$ cat src/rtl/pwm_pkg.sv
// Shared types for the three-phase PWM scheduler: carrier width/type and leg FSM states.
package pwm_pkg;
    localparam int CARRIER_W    = 16;
    localparam int DT_W_DEFAULT = 8;

    typedef logic signed [CARRIER_W-1:0] carrier_t;

    typedef enum logic [2:0] {
        SAFE,
        HIGH,
        LOW,
        DT_H,
        DT_L
    } leg_state_t;
endpackage

$ cat src/rtl/deadtime_leg.sv
// One inverter leg: turns a compare bit into a complementary gate pair with dead time.
// Latency: turn-off one edge after cmp changes, turn-on DEADTIME enabled edges later; enable low freezes it.
module deadtime_leg
    import pwm_pkg::*;
#(
    parameter int DEADTIME = 50,
    parameter int DT_W     = DT_W_DEFAULT
) (
    input  logic clk,
    input  logic reset,
    input  logic enable,
    input  logic cmp,
    input  logic fault_latched,
    output logic gate_h,
    output logic gate_l
);
    localparam logic [DT_W-1:0] DT_LOAD = DT_W'(DEADTIME - 1);

    leg_state_t      state;
    logic [DT_W-1:0] cnt;
    logic            fresh;

    // A dead time started from SAFE has no previously-on gate to return to, so it
    // always runs to completion and then follows cmp.
    always_ff @(posedge clk) begin
        if (reset || fault_latched) begin
            state  <= SAFE;
            cnt    <= '0;
            fresh  <= 1'b0;
            gate_h <= 1'b0;
            gate_l <= 1'b0;
        end else if (enable) begin
            unique case (state)
                SAFE: begin
                    state <= cmp ? DT_H : DT_L;
                    cnt   <= DT_LOAD;
                    fresh <= 1'b1;
                end
                HIGH: begin
                    if (!cmp) begin
                        state  <= DT_L;
                        cnt    <= DT_LOAD;
                        gate_h <= 1'b0;
                    end
                end
                LOW: begin
                    if (cmp) begin
                        state  <= DT_H;
                        cnt    <= DT_LOAD;
                        gate_l <= 1'b0;
                    end
                end
                DT_H, DT_L: begin
                    if (!fresh && state == DT_L && cmp) begin
                        state  <= HIGH;
                        gate_h <= 1'b1;
                    end else if (!fresh && state == DT_H && !cmp) begin
                        state  <= LOW;
                        gate_l <= 1'b1;
                    end else if (cnt == '0) begin
                        state  <= cmp ? HIGH : LOW;
                        gate_h <= cmp;
                        gate_l <= !cmp;
                        fresh  <= 1'b0;
                    end else begin
                        cnt <= cnt - DT_W'(1);
                    end
                end
                default: begin
                    state  <= SAFE;
                    gate_h <= 1'b0;
                    gate_l <= 1'b0;
                end
            endcase
        end
    end
endmodule

$ cat src/rtl/pwm3_leg_scheduler.sv
// Three-phase PWM: triangle carrier, double-buffered modulation, signed compare, dead-time legs, fault latch.
// Latency: compare registered one edge after carrier; gates follow per deadtime_leg; no backpressure, enable freezes.
module pwm3_leg_scheduler
    import pwm_pkg::*;
#(
    parameter int CARRIER_MAX  = 1000,
    parameter int CARRIER_STEP = 1,
    parameter int DEADTIME     = 50,
    parameter int DT_W         = DT_W_DEFAULT
) (
    input  logic               clk,
    input  logic               reset,
    input  logic               enable,
    input  logic signed [15:0] mod_a,
    input  logic signed [15:0] mod_b,
    input  logic signed [15:0] mod_c,
    input  logic               mod_valid,
    input  logic               fault,
    input  logic               fault_clr,
    output logic signed [15:0] carrier,
    output logic               sync_pulse,
    output logic               gate_ah,
    output logic               gate_al,
    output logic               gate_bh,
    output logic               gate_bl,
    output logic               gate_ch,
    output logic               gate_cl,
    output logic               fault_latched
);
    localparam carrier_t C_MAX  = carrier_t'(CARRIER_MAX);
    localparam carrier_t C_MIN  = carrier_t'(-CARRIER_MAX);
    localparam carrier_t C_STEP = carrier_t'(CARRIER_STEP);

    logic     dir_up;
    carrier_t carrier_nxt;
    logic     at_turn;
    carrier_t shadow_a, shadow_b, shadow_c;
    carrier_t active_a, active_b, active_c;
    logic     cmp_a, cmp_b, cmp_c;
    logic     fault_any;

    assign carrier_nxt = dir_up ? carrier + C_STEP : carrier - C_STEP;
    assign at_turn     = (carrier == C_MAX) || (carrier == C_MIN);
    // The raw fault input bypasses the latch so the legs drop on the same edge.
    assign fault_any   = fault | fault_latched;

    always_ff @(posedge clk) begin
        if (reset) begin
            carrier    <= C_MIN;
            dir_up     <= 1'b1;
            sync_pulse <= 1'b1;
            active_a   <= '0;
            active_b   <= '0;
            active_c   <= '0;
            cmp_a      <= 1'b0;
            cmp_b      <= 1'b0;
            cmp_c      <= 1'b0;
        end else if (enable) begin
            carrier    <= carrier_nxt;
            sync_pulse <= (carrier_nxt == C_MIN);
            if (dir_up && carrier_nxt == C_MAX) begin
                dir_up <= 1'b0;
            end else if (!dir_up && carrier_nxt == C_MIN) begin
                dir_up <= 1'b1;
            end
            if (at_turn) begin
                active_a <= shadow_a;
                active_b <= shadow_b;
                active_c <= shadow_c;
            end
            cmp_a <= (active_a > carrier);
            cmp_b <= (active_b > carrier);
            cmp_c <= (active_c > carrier);
        end
    end

    always_ff @(posedge clk) begin
        if (reset) begin
            shadow_a <= '0;
            shadow_b <= '0;
            shadow_c <= '0;
        end else if (mod_valid) begin
            shadow_a <= mod_a;
            shadow_b <= mod_b;
            shadow_c <= mod_c;
        end
    end

    always_ff @(posedge clk) begin
        if (reset) begin
            fault_latched <= 1'b0;
        end else if (fault) begin
            fault_latched <= 1'b1;
        end else if (fault_clr) begin
            fault_latched <= 1'b0;
        end
    end

    deadtime_leg #(.DEADTIME(DEADTIME), .DT_W(DT_W)) u_leg_a (
        .clk(clk), .reset(reset), .enable(enable), .cmp(cmp_a),
        .fault_latched(fault_any), .gate_h(gate_ah), .gate_l(gate_al)
    );

    deadtime_leg #(.DEADTIME(DEADTIME), .DT_W(DT_W)) u_leg_b (
        .clk(clk), .reset(reset), .enable(enable), .cmp(cmp_b),
        .fault_latched(fault_any), .gate_h(gate_bh), .gate_l(gate_bl)
    );

    deadtime_leg #(.DEADTIME(DEADTIME), .DT_W(DT_W)) u_leg_c (
        .clk(clk), .reset(reset), .enable(enable), .cmp(cmp_c),
        .fault_latched(fault_any), .gate_h(gate_ch), .gate_l(gate_cl)
    );
endmodule

$ cat config.mk
export PLATFORM = ihp-sg13g2
export DESIGN_NAME = pwm3_leg_scheduler
export DESIGN_NICKNAME = d
export VERILOG_FILES = /design/src/rtl/pwm_pkg.sv /design/src/rtl/deadtime_leg.sv /design/src/rtl/pwm3_leg_scheduler.sv
export SDC_FILE = /design/constraint.sdc
export NUM_CORES = 1
export LEC_CHECK = 0
export ABC_AREA = 1
export ABC_CLOCK_PERIOD_IN_PS = 2300
export BUFFER_PORTS_ARGS = -buffer_cell sg13g2_buf_2
export CORE_ASPECT_RATIO = 0.5
export CORE_MARGIN = 24
export CORE_UTILIZATION = 60
export CTS_CLUSTER_DIAMETER = 120
export CTS_CLUSTER_SIZE = 4
export DETAILED_ROUTE_END_ITERATION = 6
export PLACE_DENSITY = 0.82
export SETUP_SLACK_MARGIN = 0.1
export SYNTH_ARGS = -nofsm -noshare
export SYNTH_HDL_FRONTEND = slang
export SYNTH_SLANG_ARGS = --single-unit
export TNS_END_PERCENT = 10
$ cat constraint.sdc
create_clock -name clk -period 2.3 [get_ports clk]
set_input_delay 0.46 -clock clk [delete_from_list [all_inputs] [get_ports clk]]
set_output_delay 0.46 -clock clk [all_outputs]
set_load 0.05 [all_outputs]
==> implementation parameters, run 1 <==
Parameter                              Value

Status
  Outcome    finished with violations
  Violated checks    fanout limit

CTS
  Clock network latency to the later pin of the worst-skew pair    between 0.3 and 0.4 ns
  CTS root buf    sg13g2_buf_8
  CTS H-Tree Depth    5
  Hold-fix buffers at CTS    0
  Post-CTS clock slew at the launch and capture registers of the worst setup and hold paths    roughly 0.03 ns
  Count of clock tree sinks    160
  Number of buffers created by CTS    49
  CTS tree    done
  Clock Path Buffers    3

Global routing
  Total overflow reported by the global router    0
  Wire length of the first global-routing pass    between 50000 and 60000 um
  Initial antenna violation count    0
  Global router's overall resource usage    9.755%
  Number of global-route vias before repair    ~8600
  Largest net degree at the start of global routing    17

Synth
  Share of Yosys cell area claimed by the top area cell type    between 40 and 50%
  Syn_area_per_cell    between 10 and 15 um^2
  Cell count after synthesis    approximately 1200
  Seq cells post-synth    160
  Yosys cell types    36
  Cell types occupying the most area after synthesis    sg13g2_dfrbpq_1 47%, sg13g2_a21oi_1 9.5%, sg13g2_o21ai_1 9.4%, sg13g2_inv_1 6.3%, sg13g2_nand2_1 4.1%
  Warnings from Yosys    1
  Synth Cell Area    around 17000 um^2
  Cell accounting for the most synthesized area    sg13g2_dfrbpq_1
  Register area share after synthesis    47.13%

Worst setup path
  Type of the worst setup path    reg2reg
  CP endpoint kind    flip-flop
  Setup slack of the worst register-to-register path    approximately 0.33 ns
  Critical Path Most Common Cell    sg13g2_nand2_1
  Critical R2R Launch    carrier[2]
  Peak per-stage delay on the critical path    approximately 0.26 ns
  Last element of the critical path    sync_pulse
  Cell Chain, Critical Path    inv_2 -> nor2_2 -> inv_1 -> nand2_2 -> nand3_1 -> nand2_1 -> nand3_1 -> nand2_2 -> nand3_1 -> nand2_2 -> nand3b_1 -> nand2_1 -> nand2_1 -> nand2_2 -> inv_2 -> nor2_1 -> nand2_1 -> nor2_1 -> nor2b_2 -> nor2b_2 -> nand2_1
  Capture instance of the worst register-to-register path    sync_pulse
  Timing startpoint of the critical path    carrier[2]
  Total number of cells along the worst setup path    21
  Type of element launching the critical path    flip-flop
  Worst-path maximum fanout    6
  Top Family by Delay on Critical Path    simple AND/OR/NAND/NOR gates
  Worst path arrival time    between 2 and 2.5 ns
  Req. time, crit path    2.55 ns
  R2R cell count    21
  Crit path buffers/inverters    3
  Slowest library cell on the worst path    sg13g2_dfrbpq_1

Floorplanning
  DIE AREA    approximately 47000 um^2
  Core outline area    26670 um^2
  Die boundary height    165.7 um
  Initial core utilization    a little over 60%
  Tapcells inserted    0
  Horiz. Die Dim    283.5 um
  Ports    78
  Site row count    30

Placed design
  Final weighted congestion in routability-driven placement    between 0.5 and 0.6
  Worst setup slack after placement    ~0.40 ns
  Buffers on Ports    between 70 and 80
  Detailed placement HPWL    about 26000 um

Detailed routing
  Amount of wire on Metal4 after detailed routing    between 2000 and 2500 um
  Total number of vias    between 8000 and 9000
  Number of design-rule violations left by the first detailed-router iteration    636
  Drc violations    0
  Total routed wire length on the Metal2 layer    between 15000 and 20000 um
  Residual antenna-violating net count after detailed routing    0
  Vias per cell    slightly below 6
  Routed length per instance    between 20 and 25 um
  Length of the first detailed-routing pass in iterations    5
  WL final    about 35000 um
  Metal3 wire length    14680 um

Min path
  Min-Delay Startpoint    mod_a[15]
  Hold/Removal Path Class    in2reg

Cells and area
  Sequential cell area    around 7800 um^2
  Number of diodes    0
  Filler Cell Count    1157
  Nets    1530
  Share of post-route cells with drive strength above 1    11.87%
  Area overhead of the layout relative to synthesis    19.08%
  Layout Utilization    around three quarters
  Multi-input gate area    6862 um^2

STA
  Slack of the critical path    roughly 0.33 ns
  Worst slew margin relative to its limit    between 90% and 100%
  Fin crit period    between 1.5 and 2 ns
  Fin Setup TNS    0 ns
  Fin. Hold Viols    0
  Transition time at the pin with the least slew margin    0.2480 ns
  Setup repair after global routing missed its margin    no
  Hold slack final    roughly 0.26 ns
  Highest Clock Rate    508.5 MHz
  Max-fanout violation count    1
  Pins over their slew limit    0
  Final setup skew    between 0.01 and 0.015 ns
  Final number of setup-violating endpoints    0
  Share of the clock period used by the worst path    around 85%

Pwr
  Total power draw    ~7.6 mW
  Areal power density over the cells    around 380 nW/um^2
  Cell Int Power    roughly 6.1 mW
  Total net switching power    1.430 mW
  Clk pwr share    around 40%
  Relative contribution of combinational cells to total power    roughly 7.6%
  Worst-case vdd ir drop    0.004709 V
  Seq pwr share    52.5%
  Fraction of power spent switching nets    a little under a fifth
  Static leakage    561.6 nW

Run
  Max-capacitance violation count    0
-- worst min-delay path by stage --
stage,endpoint,slack [ns],depth (start not counted)
floorplan,u_leg_b.cnt[7],0.25,2
global placement,u_leg_b.cnt[7],0.26,2
detailed placement,u_leg_b.cnt[7],0.27,2
CTS,shadow_b[4],0.24,3
global route,shadow_c[2],0.23,3
finish,shadow_a[15],0.26,3
-- Yosys cell counts --
library cell	count
sg13g2_nor3_2	2
sg13g2_a21oi_1	175
sg13g2_nor2_2	11
sg13g2_inv_8	1
sg13g2_nand4_1	13
sg13g2_tiehi	1
sg13g2_buf_16	2
sg13g2_inv_2	4
sg13g2_inv_1	193
sg13g2_or2_1	1
sg13g2_a22oi_1	22
sg13g2_nand2_2	18
sg13g2_xor2_1	8
sg13g2_nand2b_1	5
sg13g2_inv_4	4
sg13g2_nor2b_2	3
sg13g2_nand3_1	29
sg13g2_buf_4	2
sg13g2_o21ai_1	173
sg13g2_nand3b_1	11
sg13g2_a21oi_2	3
sg13g2_buf_2	1
sg13g2_buf_1	48
sg13g2_xnor2_1	21
sg13g2_dfrbpq_1	160
sg13g2_nor2b_1	7
sg13g2_nor4_1	14
sg13g2_a221oi_1	6
sg13g2_and2_1	5
sg13g2_nor3_1	35
sg13g2_buf_8	13
sg13g2_nor2_1	82
sg13g2_nand2_1	95
sg13g2_and4_1	1
sg13g2_a21o_1	3
sg13g2_and3_1	1
-- layer usage --
metal,vias to the layer above,global-route usage [%],share of wire (%)
Metal3,404,14.81,42
Metal2,3904,24.44,51
Metal5,-,0,0.33
Metal4,13,0.8486,6.8
Metal1,4458,-,-
-- power by group through the flow --
stage                     clock network (mW)  logic, mW  registers, mW
final                                   3.02      0.575           3.98
after global routing                    3.17      0.643           3.99
after CTS                               3.03      0.560           3.98
after detailed placement                   0      0.549           4.01
after global placement                     0      0.528           4.00
after floorplan                            0      0.391           4.00
-- cell usage in the layout (no fill, tap or decap), types with 2 or more instances in the layout --
| cell | Yosys | final |
|---|---|---|
| sg13g2_nand2b_1 | 5 | 5 |
| sg13g2_inv_1 | 193 | 193 |
| sg13g2_nand3b_1 | 11 | 11 |
| sg13g2_nor2b_1 | 7 | 7 |
| sg13g2_nor3_1 | 35 | 35 |
| sg13g2_nand3_1 | 29 | 29 |
| sg13g2_nand4_1 | 13 | 13 |
| sg13g2_tiehi | 1 | 160 |
| sg13g2_nor4_1 | 14 | 14 |
| sg13g2_nor2_1 | 82 | 82 |
| sg13g2_inv_4 | 4 | 4 |
| sg13g2_xor2_1 | 8 | 8 |
| sg13g2_a22oi_1 | 22 | 22 |
| sg13g2_nand2_1 | 95 | 95 |
| sg13g2_dfrbpq_1 | 160 | 160 |
| sg13g2_nor2b_2 | 3 | 3 |
| sg13g2_nor3_2 | 2 | 2 |
| sg13g2_o21ai_1 | 173 | 173 |
| sg13g2_inv_2 | 4 | 4 |
| sg13g2_buf_1 | 48 | 79 |
| sg13g2_buf_2 | 1 | 80 |
| sg13g2_nand2_2 | 18 | 18 |
| sg13g2_a221oi_1 | 6 | 6 |
| sg13g2_a21o_1 | 3 | 3 |
| sg13g2_buf_16 | 2 | 16 |
| sg13g2_xnor2_1 | 21 | 21 |
| sg13g2_and2_1 | 5 | 5 |
| sg13g2_buf_8 | 13 | 33 |
| sg13g2_nor2_2 | 11 | 11 |
| sg13g2_a21oi_2 | 3 | 3 |
| sg13g2_a21oi_1 | 175 | 175 |
-- per-stage QoR --
step | cells | instance area, um^2
floorplan | 1332 | 17790
global placement | 1425 | 18300
detailed placement | 1425 | 18300
CTS | 1474 | 19800
global route | 1474 | 19810
finish | 1474 | 19810
-- registers in the layout, summed over array words and instances, names as in the netlist, 8 cells and up --
name,cells
u_leg_c.cnt,8
shadow_c,16
u_leg_a.cnt,8
active_b,16
u_leg_b.cnt,8
active_a,16
active_c,16
carrier,16
shadow_b,16
shadow_a,16
-- what timing repair did --
action / in CTS / in global routing
endpoints found under the setup margin: 0 / 2
setup buffers: 0 / 0
resized for setup: 0 / 1
-- cells by family (layout without fill, tap and decap cells) --
logic type / count (synthesis) / count (layout) / share of synthesized area (%)
xor gates and xnor gates: 29 / 29 / 2.531
AOI/OAI and AO/OA: 382 / 382 / 21.43
buffers and inverters: 268 / 410 / 11.57
DFF: 160 / 160 / 47.13
other: 1 / 160 / 0.04364
and+or+nand+nor: 333 / 333 / 17.29
-- worst reg2reg max path, stage delays in order (launching register included) --
cell	delay, ns
sg13g2_dfrbpq_1	0.26
sg13g2_inv_2	0.12
sg13g2_nor2_2	0.08
sg13g2_inv_1	0.05
sg13g2_nand2_2	0.05
sg13g2_nand3_1	0.07
sg13g2_nand2_1	0.08
sg13g2_nand3_1	0.11
sg13g2_nand2_2	0.07
sg13g2_nand3_1	0.11
sg13g2_nand2_2	0.08
sg13g2_nand3b_1	0.14
sg13g2_nand2_1	0.08
sg13g2_nand2_1	0.07
sg13g2_nand2_2	0.05
sg13g2_inv_2	0.03
sg13g2_nor2_1	0.06
sg13g2_nand2_1	0.08
sg13g2_nor2_1	0.07
sg13g2_nor2b_2	0.12
sg13g2_nor2b_2	0.05
sg13g2_nand2_1	0.03
-- cell type report --
class                           count  share of cell area, %
Timing Repair Buffer              159                  6.559
Inverter                          202                  5.762
Tie cell                          160                  5.863
Clock buffer                       49                  7.594
Multi-Input combinational cell    744                  34.65
Sequential cell                   160                  39.57
Power figures use the tool's default switching activity.
==> run 2, diff against run 1 <==
- PLACE_DENSITY: 0.82 -> 0.81
==> implementation parameters, run 2 (synthesized netlist as in run 1, its figures left out) <==
Parameter                              Value

Floorplanning
  Die boundary height    between 150 and 200 um
  Ports    between 70 and 80
  Initial core utilization    between 60 and 70%
  DIE AREA    about 47000 um^2
  Horiz. Die Dim    283.5 um
  Tapcells inserted    0
  Core outline area    26670 um^2
  Site row count    30

Worst setup path
  R2R cell count    16
  Type of the worst setup path    reg2reg
  Type of element launching the critical path    flip-flop
  Setup slack of the worst register-to-register path    approximately 0.33 ns
  CP endpoint kind    flip-flop
  Worst path arrival time    approximately 2.2 ns
  Critical R2R Launch    dir_up
  Req. time, crit path    2.55 ns
  Worst-path maximum fanout    8
  Capture instance of the worst register-to-register path    sync_pulse

Detailed routing
  WL final    33870 um
  Amount of wire on Metal4 after detailed routing    approximately 1800 um
  Routed length per instance    between 20 and 25 um
  Highest routed metal layer    Metal5
  Total routed wire length on the Metal2 layer    17500 um
  Vias per cell    roughly 5.9
  Metal3 wire length    between 10000 and 15000 um
  Number of design-rule violations left by the first detailed-router iteration    ~560
  Length of the first detailed-routing pass in iterations    5
  Total number of vias    slightly below 9000
  Residual antenna-violating net count after detailed routing    0
  Drc violations    0

Global routing
  Number of global-route vias before repair    about 8400
  Total overflow reported by the global router    0
  Wire length of the first global-routing pass    between 50000 and 60000 um
  Initial antenna violation count    0
  Largest net degree at the start of global routing    17
  Global router's overall resource usage    under 10%

STA
  Final number of setup-violating endpoints    0
  Transition time at the pin with the least slew margin    0.5744 ns
  Worst slew margin relative to its limit    77.09%
  Final setup skew    between 0.01 and 0.015 ns
  Fin crit period    about 2.0 ns
  Setup repair after global routing missed its margin    no
  Pins over their slew limit    0
  Share of the clock period used by the worst path    85.54%
  Fin. Hold Viols    0
  Highest Clock Rate    roughly 510 MHz
  Max-fanout violation count    1
  Fin Setup TNS    0 ns

Cells and area
  Most used cells in the layout excluding fill and tap cells    193 x sg13g2_inv_1, 175 x sg13g2_a21oi_1, 173 x sg13g2_o21ai_1
  Area overhead of the layout relative to synthesis    19.22%
  Share of post-route cells with drive strength above 1    between 10% and 20%
  Layout Utilization    around three quarters
  Most frequent standard cell in the layout excluding fill and tap cells    sg13g2_inv_1
  Nets    between 1500 and 2000
  Number of diodes    0
  Filler Cell Count    roughly 1200

CTS
  CTS H-Tree Depth    5
  CTS root buf    sg13g2_buf_8
  Clock Path Buffers    3
  Post-CTS clock slew at the launch and capture registers of the worst setup and hold paths    around 0.030 ns
  Post-CTS setup buffer count    0
  CTS tree    done
  Count of clock tree sinks    160
  Clock network latency to the later pin of the worst-skew pair    approximately 0.37 ns
  Number of buffers created by CTS    49

Pwr
  Static leakage    roughly 550 nW
  Areal power density over the cells    381.4 nW/um^2
  Worst-case vdd ir drop    between 0.007 and 0.008 V

Placed design
  Buffers on Ports    77
  Final weighted congestion in routability-driven placement    a little under 0.5
  Detailed placement HPWL    between 20000 and 30000 um

Status
  Outcome    finished with violations
  Violated checks    fanout limit

Min path
  Worst min-delay path endpoint    shadow_c[14]
  Min-Delay Startpoint    mod_c[14]
  Hold/Removal Path Class    in2reg
  Instance count along the most critical hold path    3

Run
  Max-capacitance violation count    0
## run 2: timing repair
action,CTS,global route
endpoints found under the setup margin,0,2
hold buffers,0,0
gates resized for setup,0,1
## run 2: stage by stage
step	instances	total power, mW	hold slack (ns)	setup WS, ns	instance area (um^2)
after floorplan	1332	4.395	0.2549	0.5410	17790
after global placement	1425	4.536	0.2642	0.3709	18320
after detailed placement	1425	4.558	0.2656	0.3596	18320
after CTS	1474	7.571	0.2302	0.3306	19830
after global routing	1474	7.803	0.2314	0.1424	19830
final	1474	7.563	0.2606	0.3327	19830
## run 2: worst max-delay path: stages (launching register included)
cell and delay [ns]:
sg13g2_dfrbpq_1 0.32, sg13g2_buf_2 0.19, sg13g2_buf_1 0.12, sg13g2_xnor2_1 0.14
sg13g2_nand3_1 0.13, sg13g2_nand2_2 0.06, sg13g2_nand4_1 0.13, sg13g2_nand2_1 0.10
sg13g2_nand2_1 0.07, sg13g2_o21ai_1 0.06, sg13g2_xnor2_1 0.12, sg13g2_nor2_1 0.07
sg13g2_nand2_1 0.06, sg13g2_nor2_1 0.08, sg13g2_nor2b_2 0.13, sg13g2_nor2b_2 0.04
sg13g2_nand2_1 0.03
## run 2: worst max path at each step
stage / depth (start not counted) / endpoint / startpoint
after floorplan: 21 / dir_up / carrier[1]
after global placement: 7 / active_b[12] / enable
after detailed placement: 8 / active_a[15] / enable
after CTS: 18 / sync_pulse / dir_up
after global routing: 16 / sync_pulse / dir_up
final: 16 / sync_pulse / dir_up
## run 2: routing by layer
layer / track usage (%) / vias up
Metal2: 24.32 / 3847
Metal1: - / 4458
Metal4: 0.2167 / 6
Metal5: 0 / -
Metal3: 14.70 / 333
## run 2: power breakdown
part,total (mW),internal [mW],switching (mW)
clock,3.01,2.06,0.953
sequential,3.98,3.90,0.0746
combinational,0.569,0.182,0.387
total,7.56,6.15,1.41
## run 2: layout make-up
type	instances	area, um^2	share of cell area, %
flip-flops and latches	160	7838	39.53
repair buffers	159	1323	6.670
multi-input cells	744	6862	34.61
tie cells	160	1161	5.856
clock buffers	49	1504	7.585
inverters	202	1141	5.755
